===== src/rtl/fifo_ctrl_pkg.sv =====
// Shared sizing constants for the 4-entry FIFO controller and its register file.
package fifo_ctrl_pkg;
  localparam int AW_DEF = 2;
  localparam int DEPTH  = 1 << AW_DEF;
  localparam int CNT_W  = AW_DEF + 1;
endpackage


===== src/rtl/ptr_cnt.sv =====
// Wrap-around pointer counter with enable; async active-low reset.
module ptr_cnt #(
  parameter int W = 2
) (
  input  logic         clk,
  input  logic         rst_b,
  input  logic         en,
  output logic [W-1:0] q
);
  localparam logic [W-1:0] ONE = {{(W-1){1'b0}}, 1'b1};

  logic [W-1:0] q_reg;

  // Natural binary overflow gives the modulo-2^W wrap.
  always_ff @(posedge clk or negedge rst_b) begin
    if (!rst_b) q_reg <= '0;
    else if (en) q_reg <= q_reg + ONE;
  end

  assign q = q_reg;
endmodule


===== src/rtl/fifo_ctrl_4.sv =====
// FWFT FIFO controller driving an external register file.
// Optional sticky overflow/underflow flags with clear: define FIFO_CTRL_ERR_EN.
module fifo_ctrl_4
  import fifo_ctrl_pkg::*;
#(
  parameter int AW = AW_DEF
) (
  input  logic          clk,
  input  logic          rst_b,
  input  logic          push,
  input  logic          pop,
`ifdef FIFO_CTRL_ERR_EN
  input  logic          clr_err,
  output logic          ovf,
  output logic          udf,
`endif
  output logic          rf_wr_e,
  output logic [AW-1:0] rf_wr_addr,
  output logic [AW-1:0] rf_rd_addr,
  output logic          full,
  output logic          empty,
  output logic [AW:0]   cnt
);
  localparam logic [AW:0] CNT_ONE  = {{AW{1'b0}}, 1'b1};
  localparam logic [AW:0] CNT_FULL = {1'b1, {AW{1'b0}}};

  logic [AW:0]   cnt_reg;
  logic [AW-1:0] wr_ptr;
  logic [AW-1:0] rd_ptr;
  logic          push_ok;
  logic          pop_ok;

  assign full  = (cnt_reg == CNT_FULL);
  assign empty = (cnt_reg == '0);

  // rst_b gates the write strobe so nothing lands in the register file during reset.
  assign push_ok = rst_b & push & (~full | pop);
  assign pop_ok  = pop & ~empty;

  ptr_cnt #(.W(AW)) u_wr_ptr (.clk(clk), .rst_b(rst_b), .en(push_ok), .q(wr_ptr));
  ptr_cnt #(.W(AW)) u_rd_ptr (.clk(clk), .rst_b(rst_b), .en(pop_ok),  .q(rd_ptr));

  always_ff @(posedge clk or negedge rst_b) begin
    if (!rst_b) begin
      cnt_reg <= '0;
    end else begin
      case ({push_ok, pop_ok})
        2'b10:   cnt_reg <= cnt_reg + CNT_ONE;
        2'b01:   cnt_reg <= cnt_reg - CNT_ONE;
        default: cnt_reg <= cnt_reg;
      endcase
    end
  end

`ifdef FIFO_CTRL_ERR_EN
  logic ovf_reg;
  logic udf_reg;

  // Setting has priority over clearing so an error in the clear cycle is not lost.
  always_ff @(posedge clk or negedge rst_b) begin
    if (!rst_b) begin
      ovf_reg <= 1'b0;
      udf_reg <= 1'b0;
    end else begin
      if (push & full & ~pop)    ovf_reg <= 1'b1;
      else if (clr_err)          ovf_reg <= 1'b0;
      if (pop & empty & ~push)   udf_reg <= 1'b1;
      else if (clr_err)          udf_reg <= 1'b0;
    end
  end

  assign ovf = ovf_reg;
  assign udf = udf_reg;
`endif

  assign rf_wr_e    = push_ok;
  assign rf_wr_addr = wr_ptr;
  assign rf_rd_addr = rd_ptr;
  assign cnt        = cnt_reg;
endmodule


===== config.mk =====
export PLATFORM = ihp-sg13g2
export DESIGN_NAME = fifo_ctrl_4
export DESIGN_NICKNAME = d
export VERILOG_FILES = /design/src/rtl/fifo_ctrl_pkg.sv /design/src/rtl/ptr_cnt.sv /design/src/rtl/fifo_ctrl_4.sv
export SDC_FILE = /design/constraint.sdc
export NUM_CORES = 1
export LEC_CHECK = 0
export ABC_AREA = 1
export BUFFER_PORTS_ARGS = -buffer_cell sg13g2_buf_1
export CORE_AREA = 18 18 81 84
export DETAILED_ROUTE_END_ITERATION = 16
export DIE_AREA = 0 0 99 102
export GPL_TIMING_DRIVEN = 1
export MAX_ROUTING_LAYER = Metal4
export SLEW_MARGIN = 25
export SYNTH_ARGS = -nofsm -noshare
export SYNTH_HDL_FRONTEND = slang
export SYNTH_SLANG_ARGS = --single-unit

===== constraint.sdc =====
create_clock -name clk -period 1.3 [get_ports clk]
set_clock_uncertainty 0.2 [all_clocks]
set_input_delay 0 -clock clk [delete_from_list [all_inputs] [get_ports clk]]
set_output_delay 0 -clock clk [all_outputs]
set_load 0.005 [all_outputs]

==> results of run 1 <==
## report_power, final
group	total, uW	internal (uW)	switching, uW
Clock	98.8	47.9	50.7
Combinational	289	135	154
Sequential	509	445	64.0
## stage by stage
step | hold WS, ns | setup slack (ns) | utilization, % | power (uW) | instance area (um2)
after floorplan | -0.103 | 0.315 | - | 681 | 675
after global placement | 0.0469 | 0.255 | 19.4 | 792 | 777
after detailed placement | 0.0471 | 0.213 | 19.4 | 807 | 777
after CTS | 0.0103 | 0.186 | 21.0 | 913 | 842
after global routing | 0.0661 | 0.0755 | 21.0 | 977 | 842
final | 0.00877 | 0.190 | 21.0 | 897 | 842
## metal layers
layer	wire [um]	up-vias	global-route usage [%]	share of wire (%)
Metal1	-	180	-	-
Metal2	716	151	5.69	53
Metal3	587	12	3.38	44
Metal4	44	0	0	3.3
Metal5	0	-	-	0
## synth_stat cells (all sizes together)
| cell type | instances | share of area [%] |
|---|---|---|
| nand3 | 6 | 8.1 |
| nor3 | 1 | 1.3 |
| nand2 | 11 | 13 |
| o21ai | 1 | 1.3 |
| inv | 7 | 6.2 |
| xnor2 | 5 | 11 |
| xor2 | 1 | 2.2 |
| nand4 | 2 | 3.2 |
| nor2 | 2 | 2.7 |
| dfrbpq | 7 | 51 |
## worst min-delay path, delay by kind of cell
family                    cells  cell delay, ns
xor gates and xnor gates      1            0.06
buffers and inverters         2            0.12
and+or+nand+nor               2            0.13
## kinds of logic after synthesis
kind of cell	after synthesis	share of synthesized area (%)
compound gates	1	1.34
xor+xnor	6	12.9
buf+inv	7	6.18
flops	7	50.8
simple gates	22	28.8
## worst paths after layout
check,end,slack [ns],cells after the start
worst max-delay path,cnt[2],0.19,7
worst min-delay path,u_wr_ptr.q[0],0.009,5
worst max register to register,cnt[2],0.19,7
worst min register to register,u_wr_ptr.q[1],0.09,1
max in group asynchronous,u_rd_ptr.q[0],0.81,2
min in group asynchronous,cnt[2],0.06,2
## final cells by class
| type | count | area [um2] |
|---|---|---|
| Fill cell | 307 | 3170 |
| Clock inverter | 1 | 5.44 |
| Inverter | 7 | 41.7 |
| Clock buffer | 3 | 27.2 |
| Multi-Input combinational cell | 29 | 290 |
| Timing Repair Buffer | 16 | 134 |
| Sequential cell | 7 | 343 |
==> qor.csv, run 1 <==
metric,value,unit
drtAntennaViolNets,0,
cts_buffers,3,
startpoint,cnt[0],
cp_max_fo,5,
hp-class,in -> reg,
cts.sinks,7,
syn_area,675,um2
grt_overflow_total,0,
cp_data_arrival_time,0.95,ns
layout_common_cells,"buf_1, nand2_1, dfrbpq_1, inv_1, nand3_1",
post_drt_wl_per_cell,21.4,um
coreArea,4010,um2
synthCells,43,
grt_pass1_wl,2.30,mm
seq_area_frac_synth,50.8,%
ioPinCount,14,
largest_reg_flops,3,
cts_tree,done,
diodes,0,
ctsRootBufferMaster,buf_2,
postRouteWirelength,1.35,mm
post-cts-setup-buffers,0,
critical_path.max_stage_delay,0.22,ns
routabilityCongestion,0.574,
die_width,99,um
firstDrtPassIters,4,
leakage,0.197,uW
synth.avg_cell_area,15.7,um2
grt_start_max_net_pins,8,
placed_cells_incl_taps,57,
maxCapViolations,0,
fmax,901,MHz
worstPathRequired,1.14,ns
drive_above_1_share,14.3,%
cts-htree-levels,1,
drv_fanout,0,
grt_setup_unrepaired,no,
path_buf_inv,0,
setup_violations,0,
critical_path_class,reg -> reg,
drc_errors,0,
start_util,16.8,%
hold_violations,0,
crit_family,simple AND/OR/NAND/NOR gates,
hpwl,1.12,mm
maxSlewHeadroom,92.0,%
powerDensity,1070,nW/um2
ir_drop,1330,uV
worstMarginPinSlew,0.201,ns
cts_buffer_depth,2,
syn_nets,47,
grt_pass1_vias,350,
status,"finished, final reports clean",
crit_top_cell,nand2_1,
crit_chain,"nor2_2, nand2_2, nand3_1, nand2_1, nand2_1, nand3_1, nand2_1",
initialDrtViolationCount,22,
layout_commonest_cell,buf_1,
critPathLaunchType,flip-flop,
rows,17,
die_h,102,um
reg2reg_from,cnt[0],
path_clk_slew,0.05,ns
yosys_warnings,1,
die-area,10100,um2
slew_violations,0,
slowest_stage,dfrbpq_1,
fin_tns_setup,0,ns
area_delta_synth_final,24.7,%
holdBufCountCts,2,
clock_latency,0.15,ns
min_period_over_period,85.4,%
portBuffers,13,
antenna_found_initial,0,
ys_seq_elements,7,
taps,0,
end_kind,flip-flop,
min_from,rst_b,
fin_crit,1.11,ns
ctsResizeCount,0,
vias,343,
vias_per_cell,5.44,
yosysUniqueCellTypes,13,
fin_cells,63,
grt.total_usage,3.05,%
finalNetCount,68,
No activity file was read; power rests on OpenSTA's default activity.
==> run 2, diff against run 1 <==
- PLACE_DENSITY_LB_ADDON: not set -> 0.1
==> qor.csv, run 2 (synthesized netlist as in run 1, its figures left out) <==
metric,value,unit,change
maxSlewHeadroom,91.7,%,-0.31 points
fmax,917,MHz,+1.8%
layout_common_cells,"buf_1, nand2_1, dfrbpq_1, inv_1, nand3_1",,
vias,343,,unchanged
end_kind,flip-flop,,
grt_pass1_vias,371,,+6.0%
diodes,0,,unchanged
pwr-share-clk,11.1,%,about the same
hpwl,1.16,mm,+3.6%
fin_tns_setup,0,ns,unchanged
initialDrtViolationCount,11,,-50%
leakage,0.198,uW,+0.46%
grt_use_metal2,4.84,%,-0.85 points
cts.sinks,7,,unchanged
use_metal4,0,%,unchanged
critPathLaunchType,input port,,
cts_tree,done,,
drive_above_1_share,14.1,%,-0.22 points
ir_drop,2410,uV,+81%
vias_per_cell,5.36,,-1.6%
slew_violations,0,,unchanged
cp_max_fo,5,,unchanged
fin_crit,1.09,ns,-0.0201 ns
routabilityCongestion,0.582,,+1.4%
r2r_slack,0.22,ns,+0.03 ns
cts-htree-levels,1,,unchanged
totalPowerFinal,897,uW,about the same
drtAntennaViolNets,0,,unchanged
antenna_found_initial,0,,unchanged
num-fill-cells,305,,-0.65%
ctsRootBufferMaster,buf_2,,
cts_buffers,3,,unchanged
grt_pass1_wl,2.16,mm,-5.9%
area_delta_synth_final,25.8,%,
p_sw_share,29.5,%,-0.47 points
critical_path_class,in -> reg,,
hp-class,in -> reg,,
grt_setup_unrepaired,no,,
worstPathRequired,1.13,ns,about the same
drc_errors,0,,unchanged
rr_worst_depth,7,,unchanged
min_from,rst_b,,
start_util,16.8,%,unchanged
finalNetCount,69,,+1.5%
busiest_layer,Metal2,,
drv_fanout,0,,unchanged
final_area,849,um2,+0.86%
die-area,10100,um2,unchanged
portBuffers,13,,unchanged
setup_violations,0,,unchanged
fin_cells,64,,+1.6%
die_h,102,um,unchanged
startpoint,pop,,
r2r-end,cnt[2],,
layout_commonest_cell,buf_1,,
seqPwrFrac,56.3,%,-0.5 points
taps,0,,unchanged
grt_start_max_net_pins,8,,unchanged
cp_data_arrival_time,0.92,ns,-0.03 ns
hold_violations,0,,unchanged
hold_end,u_wr_ptr.q[0],,
post_drt_wl_per_cell,21.4,um,+0.12%
min_period_over_period,83.9,%,-1.5 points
powerDensity,1060,nW/um2,-0.84%
postRouteWirelength,1.37,mm,+1.7%
grt.total_usage,2.91,%,-0.14 points
clock_latency,0.15,ns,about the same
largest_reg_flops,3,,unchanged
use_metal3,3.68,%,+0.30 points
placed_cells_incl_taps,58,,+1.8%
whs_path_depth,5,,unchanged
ioPinCount,14,,unchanged
maxCapViolations,0,,unchanged
path_clk_slew,0.05,ns,about the same
coreArea,4010,um2,unchanged
cts_buffer_depth,2,,unchanged
routed-wl-metal3,736,um,+25%
switching_power,265,uW,-1.6%
rows,17,,unchanged
grt_overflow_total,0,,unchanged
routed-wl-metal4,0,um,-100%
die_width,99,um,unchanged
internal_power,632,uW,+0.69%
status,"finished, final reports clean",,
worstMarginPinSlew,0.209,ns,+0.00766 ns
wl_metal2,635,um,-11%
firstDrtPassIters,4,,unchanged
place_area,784,um2,+0.93%
reg2reg_from,cnt[1],,
comb_power_share,32.6,%,+0.4 points
==> run 2: cell count changes in the layout (fill, tap and decap cells not counted), sizes merged <==
cell / before / now
buf: 17 / 18
==> run 2: power groups by stage <==
stage	Clock [uW]	Combinational, uW	Sequential [uW]
2_1_floorplan	0	171	510
3_3_place_gp	0	307	509
3_5_place_dp	0	302	509
4_1_cts	105	303	507
5_1_grt	118	340	515
6_report	99.4	293	505
==> run 2: metal layers <==
layer,up-vias,share of wire (%)
Metal2,160,46
Metal3,0,54
Metal4,0,0
Metal1,183,-
Metal5,-,0
==> run 2: cell type report <==
type,count,area (um2),share of cell area [%]
Clock buffer,3,27.2,3.21
Multi-Input combinational cell,29,290,34.2
Timing Repair Buffer,17,142,16.7
Sequential cell,7,343,40.4
Clock inverter,1,5.44,0.641
Inverter,7,41.7,4.91
==> run 2: through the flow <==
step	util, %	hold slack, ns	setup slack, ns
finish	21.2	0.0284	0.210
global route	21.2	0.0776	0.106
CTS	21.2	0.0206	0.204
detailed placement	19.5	0.0462	0.227
global placement	19.5	0.0431	0.213
floorplan	-	-0.103	0.315
==> run 2: worst max-delay path by stage <==
| stage | slack [ns] | cells after the start | endpoint |
|---|---|---|---|
| after floorplan | 0.31 | 7 | cnt[2] |
| final | 0.21 | 8 | u_wr_ptr.q[1] |
| after global placement | 0.21 | 6 | cnt[1] |
| after detailed placement | 0.23 | 7 | cnt[2] |
| after global routing | 0.11 | 6 | u_wr_ptr.q[1] |
| after CTS | 0.20 | 8 | u_wr_ptr.q[1] |
==> run 2: worst max-delay path: stages <==
cell,delay [ns]
dlygate4sd3_1,0.36
buf_1,0.12
inv_1,0.05
nand3_1,0.12
nand2_1,0.11
inv_2,0.04
nand2_1,0.04
xnor2_1,0.08
==> run 2: timing repair <==
action                                  CTS  global route
endpoints found under the setup margin    0             0
hold buffers                              2             0
resized for setup                         0             0
endpoints found under the hold margin     4             0
setup buffers                             0             0
==> run 3, diff against run 2 <==
- clock period: 1.3 -> 1 ns (I/O delays scaled with it)
==> qor.csv, run 3 (synthesized netlist as in run 1, its figures left out) <==
metric,value,unit,change
worstMarginPinSlew,0.199,ns,-0.00948 ns
routabilityCongestion,0.584,,+0.38%
crit_chain,"nor2_2, nand2_2, nand2_2, buf_1, nand4_1, nand3_1, nand2_1",,
grt_overflow_total,0,,unchanged
whs,0.00372,ns,-0.0246 ns
fin_ws,-0.0176,ns,-0.227 ns
status,"complete, but fails checks",,
vias,340,,-0.87%
start_util,16.8,%,unchanged
path_buf_inv,1,,-3
cts_buffers,3,,unchanged
grt_pass1_vias,372,,+0.27%
comb_power_share,37.6,%,+5.0 points
worstPathRequired,0.84,ns,-0.29 ns
r2r_slack,-0.02,ns,-0.24 ns
rows,17,,unchanged
vias_per_cell,4.79,,-11%
die_width,99,um,unchanged
drc_errors,0,,unchanged
grt.total_usage,3.14,%,+0.23 points
startpoint,cnt[0],,
crit_top_cell,nand2_2,,
switching_power,358,uW,+35%
fin_tns_setup,-0.0490,ns,-0.0490 ns
grt_pass1_wl,2.36,mm,+9.3%
hp-class,in -> reg,,
min_period_over_period,102,%,
coreArea,4010,um2,unchanged
hold_violations,0,,unchanged
initialDrtViolationCount,10,,-1
layout_commonest_cell,buf_1,,
taps,0,,unchanged
dp_slack,-0.00386,ns,-0.231 ns
drv_fanout,0,,unchanged
die-area,10100,um2,unchanged
clock_latency,0.15,ns,about the same
reg2reg_from,cnt[0],,
p_sw_share,29.1,%,-0.43 points
cts-htree-levels,1,,unchanged
ioPinCount,14,,unchanged
critPathLaunchType,flip-flop,,
postRouteWirelength,1.48,mm,+7.7%
slowest_stage,dfrbpq_2,,
drive_above_1_share,18.3,%,+4.2 points
cts_tree,done,,
portBuffers,13,,unchanged
cts_buffer_depth,2,,unchanged
rr_worst_depth,7,,unchanged
post_drt_wl_per_cell,20.8,um,-2.9%
hpwl,1.22,mm,+5.5%
firstDrtPassIters,3,,-1
crit_end,cnt[2],,
maxSlewHeadroom,92.0,%,+0.38 points
seqPwrFrac,52.2,%,-4.1 points
path_clk_slew,0.05,ns,about the same
end_kind,flip-flop,,
violations,negative setup slack,,
ctsRootBufferMaster,buf_2,,
leakage,0.194,uW,-1.6%
cp_data_arrival_time,0.85,ns,-0.07 ns
finalNetCount,76,,+10%
powerDensity,1370,nW/um2,+30%
critical_path.max_stage_delay,0.19,ns,-0.17 ns
path_depth,7,,-1
grt_start_max_net_pins,8,,unchanged
pwr-share-clk,10.2,%,-0.9 points
die_h,102,um,unchanged
ir_drop,4600,uV,+91%
totalPowerFinal,1230,uW,+37%
drtAntennaViolNets,0,,unchanged
fmax,983,MHz,
cp_max_fo,3,,-2
fin_crit,1.02,ns,
critical_path_class,reg -> reg,,
area_delta_synth_final,33.1,%,
cts.sinks,7,,unchanged
diodes,0,,unchanged
r2r-end,cnt[2],,
grt_setup_unrepaired,yes,,
setup_violations,4,,+4
layout_common_cells,"buf_1, nand2_1",,
slew_violations,0,,unchanged
antenna_found_initial,0,,unchanged
largest_reg_flops,3,,unchanged
crit_family,simple AND/OR/NAND/NOR gates,,
maxCapViolations,0,,unchanged
internal_power,873,uW,+38%
run 3: cell count changes in the layout (fill, tap and decap cells not counted), sizes merged:
cell,previous run,this run
dlygate4sd3,2,1
buf,18,26
run 3: layout make-up:
type                       count  area (um2)
fill                         301        3110
sequential                     7         345
clock inverter                 1        5.44
timing repair buffer          24         189
multi-input combinational     29         290
clock buffer                   3        27.2
inverter                       7        41.7
run 3: what timing repair did:
| action | CTS | global route |
|---|---|---|
| hold buffers | 1 | 0 |
| setup buffers | 1 | 0 |
| gates resized for setup | 0 | 2 |
| endpoints found under the hold margin | 1 | 0 |
| setup endpoints to repair | 4 | 8 |
| pin swaps | 0 | 2 |
run 3: worst min-delay path by stage:
| stage | from | slack [ns] | cells after the start | end |
|---|---|---|---|---|
| finish | pop | 0.004 | 5 | cnt[2] |
| global route | pop | 0.03 | 4 | cnt[2] |
| CTS | pop | 0.0009 | 5 | cnt[2] |
| detailed placement | u_wr_ptr.q[1] | 0.05 | 1 | rf_wr_addr[1] |
| global placement | u_wr_ptr.q[1] | 0.04 | 1 | rf_wr_addr[1] |
| floorplan | rst_b | -0.10 | 0 | cnt[0] |
run 3: power groups by stage:
| stage | combinational, uW | sequential (uW) | clock (uW) |
|---|---|---|---|
| 2_1_floorplan | 223 | 663 | 0 |
| 3_3_place_gp | 482 | 646 | 0 |
| 3_5_place_dp | 470 | 645 | 0 |
| 4_1_cts | 480 | 641 | 136 |
| 5_1_grt | 527 | 654 | 149 |
| 6_report | 463 | 643 | 125 |
run 3: worst min-delay path, stage by stage:
cell	delay [ns]
buf_1	0.10
nand4_1	0.08
nand2_1	0.05
nand3_1	0.04
nand2_1	0.05
run 3: per-layer routing:
layer   up-vias  track usage, %  routed length [um]
Metal4        0               0                   0
Metal5        -               -                   0
Metal1      197               -                   -
Metal2      143            5.55                 750
Metal3        0            3.72                 728
run 3: per-stage QoR:
| stage | utilization [%] | instances | area, um2 |
|---|---|---|---|
| 2_1_floorplan | - | 43 | 675 |
| 3_5_place_dp | 21.1 | 66 | 846 |
| 6_report | 22.4 | 71 | 898 |
| 4_1_cts | 22.5 | 72 | 902 |
| 3_3_place_gp | 21.1 | 66 | 846 |
| 5_1_grt | 22.4 | 71 | 898 |
